==> src/rtl/stopwatch_pkg.sv <==
// Shared types and constants for the stopwatch control stage and its 12-bit counter.
package stopwatch_pkg;

  localparam int unsigned COUNT_W = 12;
  localparam int unsigned STATE_W = 2;

  typedef enum logic [STATE_W-1:0] {
    ST_IDLE    = 2'b00,
    ST_RUNNING = 2'b01,
    ST_STOPPED = 2'b10,
    ST_LAP     = 2'b11
  } state_t;

  // Control bundle presented to the counter.
  typedef struct packed {
    logic count_init;
    logic count_enb;
    logic latch_count;
  } ctrl_t;

  // The prescaler only advances while the counter is counting.
  function automatic logic is_counting(input state_t s);
    return (s == ST_RUNNING) || (s == ST_LAP);
  endfunction

endpackage

==> src/rtl/stopwatch_ctrl_if.sv <==
// Button inputs and counter control outputs of the stopwatch control stage.
interface stopwatch_ctrl_if;
  import stopwatch_pkg::*;

  logic               btn_start_stop;
  logic               btn_lap_reset;
  logic               count_init;
  logic               count_enb;
  logic               latch_count;
  logic [STATE_W-1:0] run_state;

  modport master (
    input  btn_start_stop,
    input  btn_lap_reset,
    output count_init,
    output count_enb,
    output latch_count,
    output run_state
  );

  modport slave (
    output btn_start_stop,
    output btn_lap_reset,
    input  count_init,
    input  count_enb,
    input  latch_count,
    input  run_state
  );

endinterface

==> src/rtl/btn_debounce.sv <==
// Two-flop synchroniser plus debounce counter; emits the debounced level and a one-cycle press pulse.
module btn_debounce #(
  parameter int unsigned DEBOUNCE_CYCLES = 20000
) (
  input  logic sys_clk,
  input  logic reset,
  input  logic btn_raw,
  output logic btn_level,
  output logic btn_press
);

  localparam int unsigned CNT_W = $clog2(DEBOUNCE_CYCLES + 1);
  localparam logic [CNT_W-1:0] CNT_LAST = CNT_W'(DEBOUNCE_CYCLES - 1);

  logic             sync_a;
  logic             sync_b;
  logic [CNT_W-1:0] cnt;
  logic             differ;
  logic             accept;

  assign differ = (sync_b != btn_level);
  assign accept = differ && (cnt == CNT_LAST);

  // Any cycle where the synchronised input agrees with the level restarts the count.
  always_ff @(posedge sys_clk) begin
    if (reset) begin
      sync_a    <= 1'b0;
      sync_b    <= 1'b0;
      cnt       <= '0;
      btn_level <= 1'b0;
      btn_press <= 1'b0;
    end else begin
      sync_a    <= btn_raw;
      sync_b    <= sync_a;
      btn_press <= accept & sync_b;
      if (accept) begin
        btn_level <= sync_b;
        cnt       <= '0;
      end else if (differ) begin
        cnt <= cnt + CNT_W'(1);
      end else begin
        cnt <= '0;
      end
    end
  end

endmodule

==> src/rtl/stopwatch_ctrl.sv <==
// Stopwatch control: debounced buttons drive a run/stop/lap FSM and a tick prescaler feeding the counter.
module stopwatch_ctrl
  import stopwatch_pkg::*;
#(
  parameter int unsigned TICK_DIV        = 100000,
  parameter int unsigned DEBOUNCE_CYCLES = 20000
) (
  input  logic              sys_clk,
  input  logic              reset,
  stopwatch_ctrl_if.master  bus
);

  localparam int unsigned PRESC_W = $clog2(TICK_DIV);
  localparam logic [PRESC_W-1:0] TICK_LAST = PRESC_W'(TICK_DIV - 1);

  state_t               state;
  state_t               state_n;
  logic [PRESC_W-1:0]   presc;
  logic [PRESC_W-1:0]   presc_n;
  ctrl_t                ctrl_q;
  ctrl_t                ctrl_d;
  logic                 init_pending;
  logic                 init_req;
  logic                 ss_press;
  logic                 lr_press;
  logic                 ss_level;
  logic                 lr_level;
  logic                 levels_unused;

  assign levels_unused = ss_level ^ lr_level;

  btn_debounce #(.DEBOUNCE_CYCLES(DEBOUNCE_CYCLES)) u_db_ss (
    .sys_clk   (sys_clk),
    .reset     (reset),
    .btn_raw   (bus.btn_start_stop),
    .btn_level (ss_level),
    .btn_press (ss_press)
  );

  btn_debounce #(.DEBOUNCE_CYCLES(DEBOUNCE_CYCLES)) u_db_lr (
    .sys_clk   (sys_clk),
    .reset     (reset),
    .btn_raw   (bus.btn_lap_reset),
    .btn_level (lr_level),
    .btn_press (lr_press)
  );

  // Next state, prescaler and registered control outputs; start/stop has priority over lap/reset.
  always_comb begin
    state_n  = state;
    presc_n  = presc;
    ctrl_d   = '0;
    init_req = init_pending;

    case (state)
      ST_IDLE: begin
        if (ss_press)      state_n  = ST_RUNNING;
        else if (lr_press) init_req = 1'b1;
      end
      ST_RUNNING: begin
        if (ss_press)      state_n = ST_STOPPED;
        else if (lr_press) state_n = ST_LAP;
      end
      ST_LAP: begin
        if (ss_press)      state_n = ST_STOPPED;
        else if (lr_press) state_n = ST_RUNNING;
      end
      ST_STOPPED: begin
        if (ss_press) begin
          state_n = ST_RUNNING;
        end else if (lr_press) begin
          state_n  = ST_IDLE;
          init_req = 1'b1;
        end
      end
      default: state_n = ST_IDLE;
    endcase

    // A wrap on the cycle the state is left still belongs to the old state.
    if (is_counting(state)) begin
      if (presc == TICK_LAST) begin
        presc_n          = '0;
        ctrl_d.count_enb = 1'b1;
      end else begin
        presc_n = presc + PRESC_W'(1);
      end
    end

    if (init_req) presc_n = '0;

    ctrl_d.count_init  = init_req;
    ctrl_d.latch_count = (state_n == ST_LAP);
  end

  always_ff @(posedge sys_clk) begin
    if (reset) begin
      state        <= ST_IDLE;
      presc        <= '0;
      ctrl_q       <= '0;
      init_pending <= 1'b1;
    end else begin
      state        <= state_n;
      presc        <= presc_n;
      ctrl_q       <= ctrl_d;
      init_pending <= 1'b0;
    end
  end

  assign bus.count_init  = ctrl_q.count_init;
  assign bus.count_enb   = ctrl_q.count_enb;
  assign bus.latch_count = ctrl_q.latch_count;
  assign bus.run_state   = state;

endmodule

==> src/flat_wrapper.sv <==
// flat-port wrapper written by rule: the top's interface ports become plain ports
module stopwatch_ctrl_flat import stopwatch_pkg::*;
#(
  parameter int unsigned TICK_DIV        = 100000,
  parameter int unsigned DEBOUNCE_CYCLES = 20000
)
  (sys_clk, reset, bus_btn_start_stop, bus_btn_lap_reset, bus_count_init, bus_count_enb, bus_latch_count, bus_run_state);
  stopwatch_ctrl_if bus_i ();
  input  logic sys_clk;
  input  logic reset;
  input wire logic [$bits(bus_i.btn_start_stop)-1:0] bus_btn_start_stop;
  input wire logic [$bits(bus_i.btn_lap_reset)-1:0] bus_btn_lap_reset;
  output wire logic [$bits(bus_i.count_init)-1:0] bus_count_init;
  output wire logic [$bits(bus_i.count_enb)-1:0] bus_count_enb;
  output wire logic [$bits(bus_i.latch_count)-1:0] bus_latch_count;
  output wire logic [$bits(bus_i.run_state)-1:0] bus_run_state;
  assign bus_i.btn_start_stop = bus_btn_start_stop;
  assign bus_i.btn_lap_reset = bus_btn_lap_reset;
  assign bus_count_init = bus_i.count_init;
  assign bus_count_enb = bus_i.count_enb;
  assign bus_latch_count = bus_i.latch_count;
  assign bus_run_state = bus_i.run_state;
  stopwatch_ctrl #(.TICK_DIV(TICK_DIV), .DEBOUNCE_CYCLES(DEBOUNCE_CYCLES)) u_core (.sys_clk(sys_clk), .reset(reset), .bus(bus_i));
endmodule
==> config.mk <==
export PLATFORM = ihp-sg13g2
export DESIGN_NAME = stopwatch_ctrl_flat
export DESIGN_NICKNAME = d
export VERILOG_FILES = /design/src/rtl/stopwatch_pkg.sv /design/src/rtl/stopwatch_ctrl_if.sv /design/src/rtl/btn_debounce.sv /design/src/rtl/stopwatch_ctrl.sv /design/src/flat_wrapper.sv
export SDC_FILE = /design/constraint.sdc
export NUM_CORES = 1
export LEC_CHECK = 0
export BUFFER_PORTS_ARGS = -buffer_cell sg13g2_buf_4
export CORE_MARGIN = 22
export CORE_UTILIZATION = 60
export DETAILED_ROUTE_END_ITERATION = 10
export HOLD_SLACK_MARGIN = 0.02
export PLACE_DENSITY_LB_ADDON = 0.12
export SYNTH_ARGS = -nofsm -noshare
export SYNTH_HDL_FRONTEND = slang
export SYNTH_SLANG_ARGS = --single-unit
==> constraint.sdc <==
create_clock -name sys_clk -period 1.7 [get_ports sys_clk]
set_clock_uncertainty 0.1 [all_clocks]
set_input_delay 0.085 -clock sys_clk [delete_from_list [all_inputs] [get_ports sys_clk]]
set_output_delay 0.085 -clock sys_clk [all_outputs]
set_load 0.05 [all_outputs]
# After elaboration in Yosys (flattened, before gate mapping)
# Index checks and enable logic that the tools add are counted.
dict set report word_totals {
  register_bits 61
  in_bits 4
  out_inout_bits 5
  word_cells 56
}
dict set report classes {
  n_addsub 3
  eq_ne 9
  n_mux 14
  n_bitwise 5
  n_reduce_logical 9
}
# operator n
set op_table {}
lappend op_table {{$add A15 B1 Y15 const B} 2}
lappend op_table {{$eq A15 B15 Y1 const B} 2}
lappend op_table {{$add A17 B1 Y17 const B} 1}
lappend op_table {{$eq A17 B17 Y1 const B} 1}
lappend op_table {{$mux W17} 1}
lappend op_table {{$mux W2} 7}
lappend op_table {{$pmux W2 S4} 1}
lappend op_table {{$eq A2 B2 Y1 const B} 3}
lappend op_table {{$reduce_or A2 Y1} 3}
lappend op_table {{$reduce_or A3 Y1} 2}
lappend op_table {{$mux W1} 5}
lappend op_table {{$not A1 Y1} 3}
lappend op_table {{$and A1 B1 Y1} 2}
lappend op_table {{$eq A2 B1 Y1 const B} 1}
lappend op_table {{$logic_and A1 B1 Y1} 2}
lappend op_table {{$logic_not A2 Y1} 1}
lappend op_table {{$ne A1 B1 Y1} 2}
lappend op_table {{$logic_or A1 B1 Y1} 1}

# Depth between registers and ports, before layout
# Gate-level depths: netlist of the first run.
dict set report depth {
  word_depth 4
  mapped_depth 7
}

# Modules after synthesis
# From an unflattened synthesis of the first run, not the netlist that was laid out.
dict set report unflattened {
  cells_unflattened 294
  hier_area_um2 5450.5
}
# module n_inst cells_per_inst area_per_inst_um2 seq_area_each_um2
set by_module_without_submodules {}
lappend by_module_without_submodules {btn_debounce 2 89 1667.4 930.8}
lappend by_module_without_submodules {stopwatch_ctrl 1 116 2115.6 1126.7}

# Worst setup path before layout of the first run
# No wires, ideal clock.
dict set report synth_path {
  path_type {reg-to-reg}
  from {reg u_core.state[0], in the netlist u_core.bus.run_state[0]}
  to {reg u_core.presc[16]}
  setup_ns 0.138
  arrival_time_ns 1.300
  required_time_ns 1.462
  slack_ns 0.162
  path_stages_with_launch 7
  path_buffers 2
  synth_period_minus_slack_ns 1.538
  cell_sequence {dfrbpq_1 -> buf_2 -> nand4_1 -> buf_2 -> nor4_1 -> mux2_1 -> nor4_1}
}
dict set report synth_between {
  elab_chain_len 4
  word_cells_on_any_way 8
}
# element line
set synth_rtl {}
lappend synth_rtl {{start: declaration} stopwatch_ctrl.sv:16} ;# state_t state;
lappend synth_rtl {{start signal: assignment} stopwatch_ctrl.sv:102} ;# state <= state_n;
lappend synth_rtl {{$eq A2 B2 Y1 / $logic_not A2 Y1 (equally long branches)} stopwatch_ctrl.sv:55} ;# case (state)
lappend synth_rtl {{$reduce_or A2 Y1 (no line)} --}
lappend synth_rtl {{$mux W1} --}
lappend synth_rtl {{$reduce_or A2 Y1 (no line)} --}
lappend synth_rtl {{end signal: assignment} stopwatch_ctrl.sv:103} ;# presc <= presc_n;
lappend synth_rtl {{end: declaration} stopwatch_ctrl.sv:18} ;# logic [PRESC_W-1:0] presc;
# Several ways; a longest one is shown, not always the timed one.
# A chain may end at the register's enable or synchronous reset.

# Worst setup path in the final report of the first run
dict set report layout_path {
  from {reg u_core.presc[1]}
  to {reg u_core.presc[16]}
}
dict set report layout_between {
  elab_chain_len 2
  word_cells_on_any_way 3
}
# element line
set layout_rtl {}
lappend layout_rtl {{$add A17 B1 Y17 / $eq A17 B17 Y1 (equally long branches)} {stopwatch_ctrl.sv:85, stopwatch_ctrl.sv:81}}
lappend layout_rtl {{$mux W17 (*)} stopwatch_ctrl.sv:81} ;# if (presc == TICK_LAST) begin
# Every way passes the cells marked *; elsewhere a longest branch is shown, timed or not.

==> out/results.tsv, run 1 <==
stage	metric	value	unit
status	outcome	complete, but fails checks	
status	violated checks	fanout limit	
grt	initial antenna violation count	0	
drt	via count	2115	
pwr	PwrDens	487	mW/mm2
drt	Metal3 WL	2840	um
cts	Post-CTS Hold Buffers	5	
cells_and_area	ratio of cells with drive above 1 in the final layout	0.0689	
critical_path	Setup CP Type	reg -> reg	
critical_path	worst reg2reg path endpoint	u_core.presc[16]	
yosys	synth warn	1	
cts	Post-CTS Resized	0	
grt	wire length of the first global-routing pass	11900	um
cells_and_area	Final nets	395	
cts	CTS sink cnt	61	
place	Post-DP HPWL	5060	um
drt	initial DRC count	88	
critical_path	critical path arrival	1.39	ns
worst_hold_path	hold path start	u_core.u_db_lr.sync_a	
yosys	average cell area after synthesis	18.1	um2
timing	max-fanout violation count	1	
critical_path	FF-to-FF Start	u_core.presc[1]	
cts	CTS Buffer Depth	2	
grt	Total GRT Usage	0.0545	
place	port buffer count	8	
yosys	Synth area leaders	dfrbpq_1, xnor2_1, nor2_1	
drt	Routed Metal2 length	3920	um
critical_path	Worst EP required	1.79	ns
pwr	leakage power	172	nW
place	GP Congestion	0.491	
critical_path	CP Capture Type	flip-flop	
floorplanning	total die area	0.0193	mm2
critical_path	source of the critical timing path	u_core.presc[1]	
grt	Congestion Overflow GR	0	
critical_path	FF-to-FF setup slack	0.40	ns
yosys	post-synth top area cell	dfrbpq_1	
pwr	Reg power frac	0.630	
timing	Final WS setup	0.402	ns
yosys	Synth cell types	26	
floorplanning	Tap Cells	0	
cts	H-tree depth	4	
drt	Metal4 WL	117	um
floorplanning	initial core utilization	0.628	
timing	Slew @ Worst Pin	0.260	ns
cts	root buffer cell	buf_4	
timing	Worst slew margin	0.896	
cts	worst skew pair latency	0.33	ns
critical_path	worst r2r path cells	4	
drt	total wire length	6880	um
floorplanning	core box area	0.00858	mm2
worst_hold_path	Min-Delay Path Class	reg -> reg	
yosys	Post-Syn Instances	298	
drt	first-pass iteration count of the detailed router	4	
drt	DR DRC count	0	
cts	CTS tree	built	
pwr	Logic pwr share	0.016	
drt	DR vias/cell	5.40	
cts	Post-CTS Setup Bufs	0	
drt	Antenna Nets Post-Route	0	
floorplanning	# rows	24	
yosys	register area share after synthesis	0.555	
drt	per-cell routed wire length	17.6	um
floorplanning	Ports	9	
yosys	#FFs+latches synth	61	
grt	largest net degree at the start of global routing	17	
timing	Fin. Hold Viols	0	
pwr	maximum VDD drop	3300	uV
grt	vias in the first global route	2197	
pwr	internal power	2.68	mW
cells_and_area	Area Overhead vs Synth	18.0	%
timing	f_max	0.770	GHz
critical_path	CP max FO	4	
worst_hold_path	WHS Path Cells	1	
timing	RSZ-0062 raised after global routing	false	
critical_path	Setup crit start kind	flip-flop	
place	pre-CTS WS	0.409	ns
floorplanning	die span in x	139	um
yosys	synthesized area	0.00539	mm2
yosys	Synth top area share	0.555	
yosys	synth cell count leaders	dfrbpq_1, nor2_1, xnor2_1, xor2_1, nand3_1	
pwr	Clock power frac	0.355	
timing	minimum clock period	1.30	ns
pwr	Sw Ratio	0.136	
yosys	most frequent cell after synthesis	dfrbpq_1	
timing	Setup TNS Final	0	ns
timing	period utilization	0.763	
worst_hold_path	hold worst-path end	u_core.u_db_lr.sync_b	
timing	final setup violation count	0	
cts	TritonCTS Buffers	17	
cells_and_area	# diodes	0	
floorplanning	Die Ht	139	um
yosys	main flop type after synthesis	dfrbpq_1	
cells_and_area	Fillers	367	
pwr	Net Sw Power	0.421	mW
run	Max Cap Viol	0	
timing	Slew Viols, Final	0	
cts	Worst-path clk slew	0.03	ns
final cells by class:
cell class | count | area, um2 | share of cell area
tie cells | 61 | 443 | 0.0696
clock inverters | 3 | 16.3 | 0.00257
multi-input cells | 209 | 2140 | 0.337
repair buffers | 29 | 314 | 0.0494
flip-flops and latches | 61 | 2990 | 0.470
clock buffers | 17 | 392 | 0.0616
inverters | 12 | 65.3 | 0.0103
worst max-delay path, stage by stage (launching register included):
cell,delay [ns]
dfrbpq_1,0.22
nand4_1,0.21
nor4_1,0.29
mux2_1,0.22
nor4_1,0.12
metrics by stage:
| stage | cell area, um2 | hold slack (ns) | util | total power [mW] | std cells |
|---|---|---|---|---|---|
| 6_report | 6360 | 0.161 | 0.741 | 3.10 | 392 |
| 5_1_grt | 6360 | 0.171 | 0.741 | 3.19 | 392 |
| 4_1_cts | 6360 | 0.160 | 0.741 | 3.13 | 392 |
| 3_5_place_dp | 5870 | 0.142 | 0.684 | 2.01 | 367 |
| 3_3_place_gp | 5870 | 0.141 | 0.684 | 2.01 | 367 |
| 2_1_floorplan | 5820 | 0.0172 | - | 2.00 | 358 |
registers in the layout, summed over array words and instances (netlist names), 2 cells and up:
register              count
u_core.presc             17
u_core.u_db_lr.cnt       15
u_core.u_db_ss.cnt       15
u_core.bus.run_state      2
power by group through the flow:
| stage | Combinational, mW | Clock [mW] | Sequential, mW |
|---|---|---|---|
| 2_1_floorplan | 0.0285 | 0 | 1.97 |
| 3_3_place_gp | 0.0394 | 0 | 1.97 |
| 3_5_place_dp | 0.0397 | 0 | 1.97 |
| 4_1_cts | 0.0466 | 1.13 | 1.95 |
| 5_1_grt | 0.0560 | 1.18 | 1.95 |
| 6_report | 0.0488 | 1.10 | 1.95 |
layer usage:
metal	global-route usage	share of wire
Metal5	0	0
Metal4	0.000485	0.017
Metal3	0.0807	0.41
Metal2	0.145	0.57
placed cells by master, fill, tap and decap left out:
master | Yosys | layout
and2_1 | 5 | 5
inv_1 | 12 | 15
mux2_1 | 1 | 1
buf_8 | 4 | 16
nand2_1 | 11 | 11
nand4_1 | 15 | 15
dlygate4sd3_1 | 0 | 5
nor2b_1 | 6 | 6
nor2_1 | 49 | 49
and3_1 | 1 | 1
nand3_1 | 16 | 16
tiehi | 1 | 61
o21ai_1 | 8 | 8
buf_4 | 1 | 9
xor2_1 | 18 | 18
or3_1 | 4 | 4
xnor2_1 | 25 | 25
a21oi_1 | 9 | 9
nor3_1 | 13 | 13
or3_2 | 1 | 1
and4_1 | 6 | 6
dfrbpq_1 | 61 | 61
or2_2 | 1 | 1
nand2b_1 | 6 | 6
buf_1 | 7 | 16
nor4_1 | 14 | 14
how the worst max path moves through the flow:
stage | end | slack (ns) | cells past startpoint
6_report | u_core.presc[16] | 0.40 | 4
5_1_grt | u_core.u_db_ss.cnt[2] | 0.29 | 5
4_1_cts | u_core.presc[16] | 0.40 | 4
3_5_place_dp | u_core.presc[16] | 0.41 | 4
3_3_place_gp | u_core.u_db_lr.cnt[11] | 0.43 | 5
2_1_floorplan | u_core.presc[16] | 0.16 | 6
cells by family (layout without fill, tap and decap cells):
| kind of cell | count (synthesis) | in the layout | synth area share |
|---|---|---|---|
| buf+inv | 27 | 61 | 0.0468 |
| simple gates | 148 | 148 | 0.249 |
| other cells | 1 | 61 | 0.00135 |
| xor+xnor | 43 | 43 | 0.116 |
| flops | 61 | 61 | 0.555 |
| mux | 1 | 1 | 0.00337 |
| compound gates | 17 | 17 | 0.0286 |
Power figures use the tool's default switching activity.
==> inputs of run 2 (changes only) <==
ABC_AREA = 1   (was default)
clock period = 1.2 ns   (was 1.7 ns; I/O delays follow)
==> out/results.tsv, run 2 <==
stage	metric	value	unit
status	outcome	complete, but fails checks	
status	violated checks	fanout limit, setup timing	
critical_path	crit-path leading delay family	simple AND/OR/NAND/NOR gates	
cells_and_area	Fillers	174	
yosys	average cell area after synthesis	16.4	um2
timing	minimum clock period	1.54	ns
critical_path	Crit path largest cell delay	0.20	ns
cells_and_area	biggest regs	u_core.presc x17, u_core.u_db_lr.cnt x15, u_core.u_db_ss.cnt x15	
place	Post-DP HPWL	5080	um
drt	via count	2896	
floorplanning	initial core utilization	0.631	
floorplanning	Die Ht	135	um
yosys	Synth top area share	0.601	
drt	first-pass iteration count of the detailed router	4	
yosys	post-synth top area cell	dfrbpq_1	
cells_and_area	most frequent cells in the layout	buf_1, tiehi, dfrbpq_1, inv_1, nor2_1	
yosys	synth warn	1	
pwr	Net Sw Power	0.715	mW
cells_and_area	Reg with most FFs	u_core.presc	
grt	Total GRT Usage	0.0718	
worst_hold_path	Min-Delay Path Class	reg -> reg	
worst_hold_path	WHS Path Cells	1	
critical_path	FF-to-FF setup slack	-0.34	ns
drt	DR DRC count	0	
cells_and_area	ratio of cells with drive above 1 in the final layout	0.262	
pwr	Clock power frac	0.381	
critical_path	slowest CP cell	nand3_1	
timing	period utilization	1.28	
floorplanning	# rows	23	
timing	Final WS setup	-0.340	ns
pwr	leakage power	104	nW
yosys	main flop type after synthesis	dfrbpq_1	
cells_and_area	max FFs per register	17	
timing	Worst slew margin	0.917	
critical_path	CP Capture Type	flip-flop	
yosys	synthesized area	0.00497	mm2
yosys	synth cell count leaders	dfrbpq_1, inv_1, nor2_1, nor3_1, nand2_1	
grt	wire length of the first global-routing pass	14600	um
timing	Slew @ Worst Pin	0.208	ns
critical_path	worst path bufs/invs	0	
critical_path	FF-to-FF Start	u_core.u_db_lr.cnt[0]	
place	port buffer count	8	
yosys	Synth area leaders	dfrbpq_1, nor3_1, nor2_1	
critical_path	Worst EP required	1.31	ns
critical_path	crit path cell chain	nand2_2 -> nor3_2 -> nand3_1 -> nor3_2 -> nand3_1 -> nor3_2 -> nand2_1 -> nand2_1 -> a21oi_1	
pwr	total power	4.62	mW
floorplanning	Tap Cells	0	
critical_path	worst r2r path cells	9	
cts	root buffer cell	buf_4	
cts	Worst-path clk slew	0.04	ns
yosys	Synth cell types	22	
drt	initial DRC count	305	
timing	RSZ-0062 raised after global routing	true	
yosys	#FFs+latches synth	61	
drt	DR vias/cell	5.67	
timing	max-fanout violation count	1	
cells_and_area	FF+latch area	0.00301	mm2
cells_and_area	Area Overhead vs Synth	46.4	%
floorplanning	Ports	9	
grt	largest net degree at the start of global routing	17	
yosys	most frequent cell after synthesis	dfrbpq_1	
cells_and_area	area of the multi-input gates	0.00200	mm2
worst_hold_path	hold path start	u_core.u_db_lr.sync_a	
pwr	Reg power frac	0.598	
cells_and_area	# diodes	0	
drt	Antenna Nets Post-Route	0	
timing	worst hold slack	0.172	ns
critical_path	Setup crit start kind	flip-flop	
floorplanning	total die area	0.0182	mm2
place	GP Congestion	0.467	
pwr	internal power	3.91	mW
critical_path	worst reg2reg path endpoint	u_core.u_db_lr.cnt[14]	
timing	Fin. Hold Viols	0	
pwr	Logic pwr share	0.021	
grt	Congestion Overflow GR	0	
critical_path	CP max FO	4	
cts	H-tree depth	4	
yosys	register area share after synthesis	0.601	
pwr	Sw Ratio	0.155	
run	Max Cap Viol	0	
timing	final setup violation count	39	
pwr	PwrDens	635	mW/mm2
cts	worst skew pair latency	0.33	ns
floorplanning	core box area	0.00789	mm2
worst_hold_path	hold worst-path end	u_core.u_db_lr.sync_b	
critical_path	Setup CP Type	reg -> reg	
cts	CTS tree	built	
pwr	maximum VDD drop	3870	uV
cts	CTS Buffer Depth	2	
cts	CTS sink cnt	61	
critical_path	number of gates on the worst path with buffers counted	9	
critical_path	critical path arrival	1.65	ns
cells_and_area	Final nets	503	
timing	Slew Viols, Final	0	
grt	vias in the first global route	2525	
floorplanning	die span in x	135	um
grt	initial antenna violation count	0	
critical_path	cell mode on critical path	nor3_2	
drt	per-cell routed wire length	23.3	um
cts	TritonCTS Buffers	17	
yosys	Post-Syn Instances	304	
drt	total wire length	11900	um
timing	f_max	0.649	GHz
cells_and_area	commonest non-fill, non-tap cell in the layout	buf_1	
run 2: cell count changes after synthesis, sizes merged, moves of 12 or more:
| cell | change |
|---|---|
| buf | -12 |
| inv | +38 |
| nand2 | +19 |
| nor3 | +38 |
| xnor2 | -23 |
| xor2 | -16 |
run 2: repair_timing:
item	CTS	global route
setup endpoints to repair	33	44
cloned	0	0
hold endpoints to repair	20	0
hold buffers	5	0
pin swaps	6	31
setup buffers	37	20
gates resized for setup	23	60
run 2: cell type report:
cell class,instances,area share
inverters,50,0.0416
flip-flops and latches,61,0.413
tie cells,61,0.0608
repair buffers,119,0.143
clock inverters,3,0.00224
clock buffers,28,0.0648
multi-input cells,189,0.274
run 2: cell families after synthesis:
family,share of synthesized area
other cells,0.00146
simple gates,0.298
xor+xnor,0.0117
compound gates,0.0288
flops,0.601
buf+inv,0.0591
run 2: layer usage:
layer | global-route usage | wire length, um | vias up | share of wire
Metal1 | - | - | 1362 | -
Metal2 | 0.206 | 6590 | 1335 | 0.55
Metal3 | 0.0928 | 3870 | 197 | 0.32
Metal4 | 0.00368 | 1440 | 2 | 0.12
Metal5 | 0 | 12 | - | 0.0010
run 2: metrics by stage:
stage / instances / TNS (ns) / utilization / cell area, um2 / worst slack [ns]
floorplan: 364 / -0.612 / - / 5460 / -0.104
global placement: 429 / -0.154 / 0.761 / 6000 / -0.0545
detailed placement: 429 / -1.12 / 0.761 / 6000 / -0.105
CTS: 501 / -0.519 / 0.877 / 6910 / -0.0819
global route: 511 / -8.97 / 0.923 / 7280 / -0.437
finish: 511 / -6.53 / 0.923 / 7280 / -0.340
run 2: worst max path at each step:
| stage | endpoint | start | slack (ns) |
|---|---|---|---|
| 2_1_floorplan | u_core.u_db_lr.cnt[14] | u_core.u_db_lr.cnt[2] | -0.10 |
| 3_3_place_gp | u_core.u_db_lr.cnt[14] | u_core.u_db_lr.cnt[1] | -0.05 |
| 3_5_place_dp | u_core.u_db_lr.cnt[14] | u_core.u_db_lr.cnt[1] | -0.10 |
| 4_1_cts | u_core.u_db_lr.cnt[10] | u_core.u_db_lr.cnt[1] | -0.08 |
| 5_1_grt | u_core.u_db_lr.cnt[11] | u_core.u_db_lr.cnt[3] | -0.44 |
| 6_report | u_core.u_db_lr.cnt[14] | u_core.u_db_lr.cnt[0] | -0.34 |
run 2: power groups by stage:
stage / combinational (mW) / sequential [mW] / clock, mW
final: 0.0988 / 2.77 / 1.76
after global placement: 0.0617 / 2.79 / 0
after floorplan: 0.0390 / 2.79 / 0
after CTS: 0.0765 / 2.76 / 1.73
after global routing: 0.108 / 2.76 / 1.85
after detailed placement: 0.0626 / 2.79 / 0
==> inputs of run 3 (changes only) <==
MAX_ROUTING_LAYER = Metal4   (was default)
==> out/results.tsv, run 3 (synthesis gave the netlist of run 2 again) <==
stage	metric	value	unit
timing	f_max	0.685	GHz
floorplanning	initial core utilization	0.631	
timing	Slew @ Worst Pin	0.211	ns
grt	Congestion Overflow GR	0	
grt	Total GRT Usage	0.100	
status	outcome	complete, but fails checks	
floorplanning	Ports	9	
cts	CTS tree	built	
place	port buffer count	8	
drt	DR vias/cell	5.73	
cells_and_area	# diodes	0	
timing	Worst slew margin	0.916	
grt	initial antenna violation count	0	
cts	TritonCTS Buffers	17	
pwr	internal power	3.91	mW
cells_and_area	Final nets	501	
drt	Antenna Nets Post-Route	0	
pwr	Reg power frac	0.597	
status	violated checks	fanout limit, setup timing	
floorplanning	die span in x	135	um
grt	vias in the first global route	2544	
cts	H-tree depth	4	
timing	worst hold slack	0.166	ns
pwr	Clock power frac	0.381	
cells_and_area	commonest non-fill, non-tap cell in the layout	buf_1	
floorplanning	core box area	0.00789	mm2
timing	period utilization	1.22	
worst_hold_path	Min-Delay Path Class	reg -> reg	
cells_and_area	Area Overhead vs Synth	45.7	%
cells_and_area	biggest regs	u_core.presc x17, u_core.u_db_lr.cnt x15, u_core.u_db_ss.cnt x15	
critical_path	CP Capture Type	flip-flop	
drt	DR DRC count	0	
critical_path	critical path arrival	1.58	ns
timing	max-fanout violation count	1	
cts	CTS Buffer Depth	2	
pwr	Logic pwr share	0.021	
place	Post-DP HPWL	5080	um
floorplanning	Die Ht	135	um
run	Max Cap Viol	0	
cts	CTS sink cnt	61	
drt	initial DRC count	285	
cells_and_area	ratio of cells with drive above 1 in the final layout	0.255	
drt	total wire length	11800	um
drt	first-pass iteration count of the detailed router	4	
timing	final setup violation count	40	
place	GP Congestion	0.573	
grt	wire length of the first global-routing pass	14700	um
drt	per-cell routed wire length	23.1	um
timing	RSZ-0062 raised after global routing	true	
cts	root buffer cell	buf_4	
pwr	leakage power	104	nW
timing	Fin. Hold Viols	0	
drt	via count	2918	
floorplanning	# rows	23	
floorplanning	Tap Cells	0	
cts	worst skew pair latency	0.33	ns
cells_and_area	most frequent cells in the layout	buf_1, tiehi, dfrbpq_1, inv_1, nor2_1	
cells_and_area	Fillers	181	
place	Inst Count DP	429	
critical_path	FF-to-FF setup slack	-0.26	ns
critical_path	Worst EP required	1.32	ns
cells_and_area	Reg with most FFs	u_core.presc	
critical_path	CP max FO	3	
critical_path	Setup crit start kind	flip-flop	
pwr	Sw Ratio	0.156	
timing	Slew Viols, Final	0	
cts	Worst-path clk slew	0.04	ns
pwr	PwrDens	639	mW/mm2
timing	Final WS setup	-0.260	ns
critical_path	Setup CP Type	reg -> reg	
cells_and_area	Finished Layout Cells	509	
pwr	maximum VDD drop	5380	uV
timing	minimum clock period	1.46	ns
floorplanning	total die area	0.0182	mm2
grt	largest net degree at the start of global routing	17	
cells_and_area	max FFs per register	17	
pwr	Net Sw Power	0.720	mW
==> run 3: path summary, 6_finish.rpt <==
kind / end / from / depth (start not counted)
worst max-delay path: u_core.u_db_lr.cnt[11] / u_core.u_db_lr.cnt[0] / 9
worst min-delay path: u_core.u_db_lr.sync_b / u_core.u_db_lr.sync_a / 1
worst min register to register: u_core.u_db_lr.sync_b / u_core.u_db_lr.sync_a / 1
worst max register to register: u_core.u_db_lr.cnt[11] / u_core.u_db_lr.cnt[0] / 9
==> run 3: per-stage QoR <==
step | worst slack [ns] | util | instance area [um2] | TNS [ns] | total power, mW
after floorplan | -0.104 | - | 5460 | -0.612 | 2.83
after global placement | -0.0545 | 0.761 | 6000 | -0.154 | 2.85
after detailed placement | -0.105 | 0.761 | 6000 | -1.12 | 2.85
after CTS | -0.0819 | 0.877 | 6910 | -0.519 | 4.57
after global routing | -0.303 | 0.919 | 7240 | -7.66 | 4.73
final | -0.260 | 0.919 | 7240 | -4.97 | 4.63
==> run 3: layout make-up <==
| type | instances | area, um2 | share of cell area |
|---|---|---|---|
| clock buffer | 28 | 472 | 0.0651 |
| clock inverter | 3 | 16.3 | 0.00225 |
| inverter | 50 | 299 | 0.0413 |
| multi-input combinational | 189 | 1980 | 0.273 |
| sequential | 61 | 3010 | 0.415 |
| tie | 61 | 443 | 0.0611 |
| timing repair buffer | 117 | 1030 | 0.142 |
==> run 3: what timing repair did <==
item | 4_1_cts | 5_1_grt
setup buffers | 37 | 18
hold buffers | 5 | 0
setup endpoints to repair | 33 | 44
endpoints found under the hold margin | 20 | 0
resized for setup | 23 | 56
pin swaps | 6 | 34
==> run 3: metal layers <==
metal / up-vias / routed length [um] / track usage
Metal1: 1362 / - / -
Metal2: 1333 / 6450 / 0.207
Metal3: 223 / 3910 / 0.0928
Metal4: 0 / 1390 / 0.00368
Metal5: - / 0 / -
==> run 3: power by group through the flow <==
stage / Combinational [mW] / Sequential (mW) / Clock [mW]
after floorplan: 0.0390 / 2.79 / 0
after global placement: 0.0617 / 2.79 / 0
after detailed placement: 0.0626 / 2.79 / 0
after CTS: 0.0765 / 2.76 / 1.73
after global routing: 0.107 / 2.76 / 1.86
final: 0.0985 / 2.77 / 1.77
==> run 3: critical path: stages, from the launching register on <==
cell and delay [ns]:
dfrbpq_2 0.19, nand2_2 0.06, nor3_2 0.12, nand3_1 0.16, nor3_2 0.16, nand3_1 0.18, buf_2 0.14, nor2b_2 0.08
and2_1 0.12, nor3_2 0.04
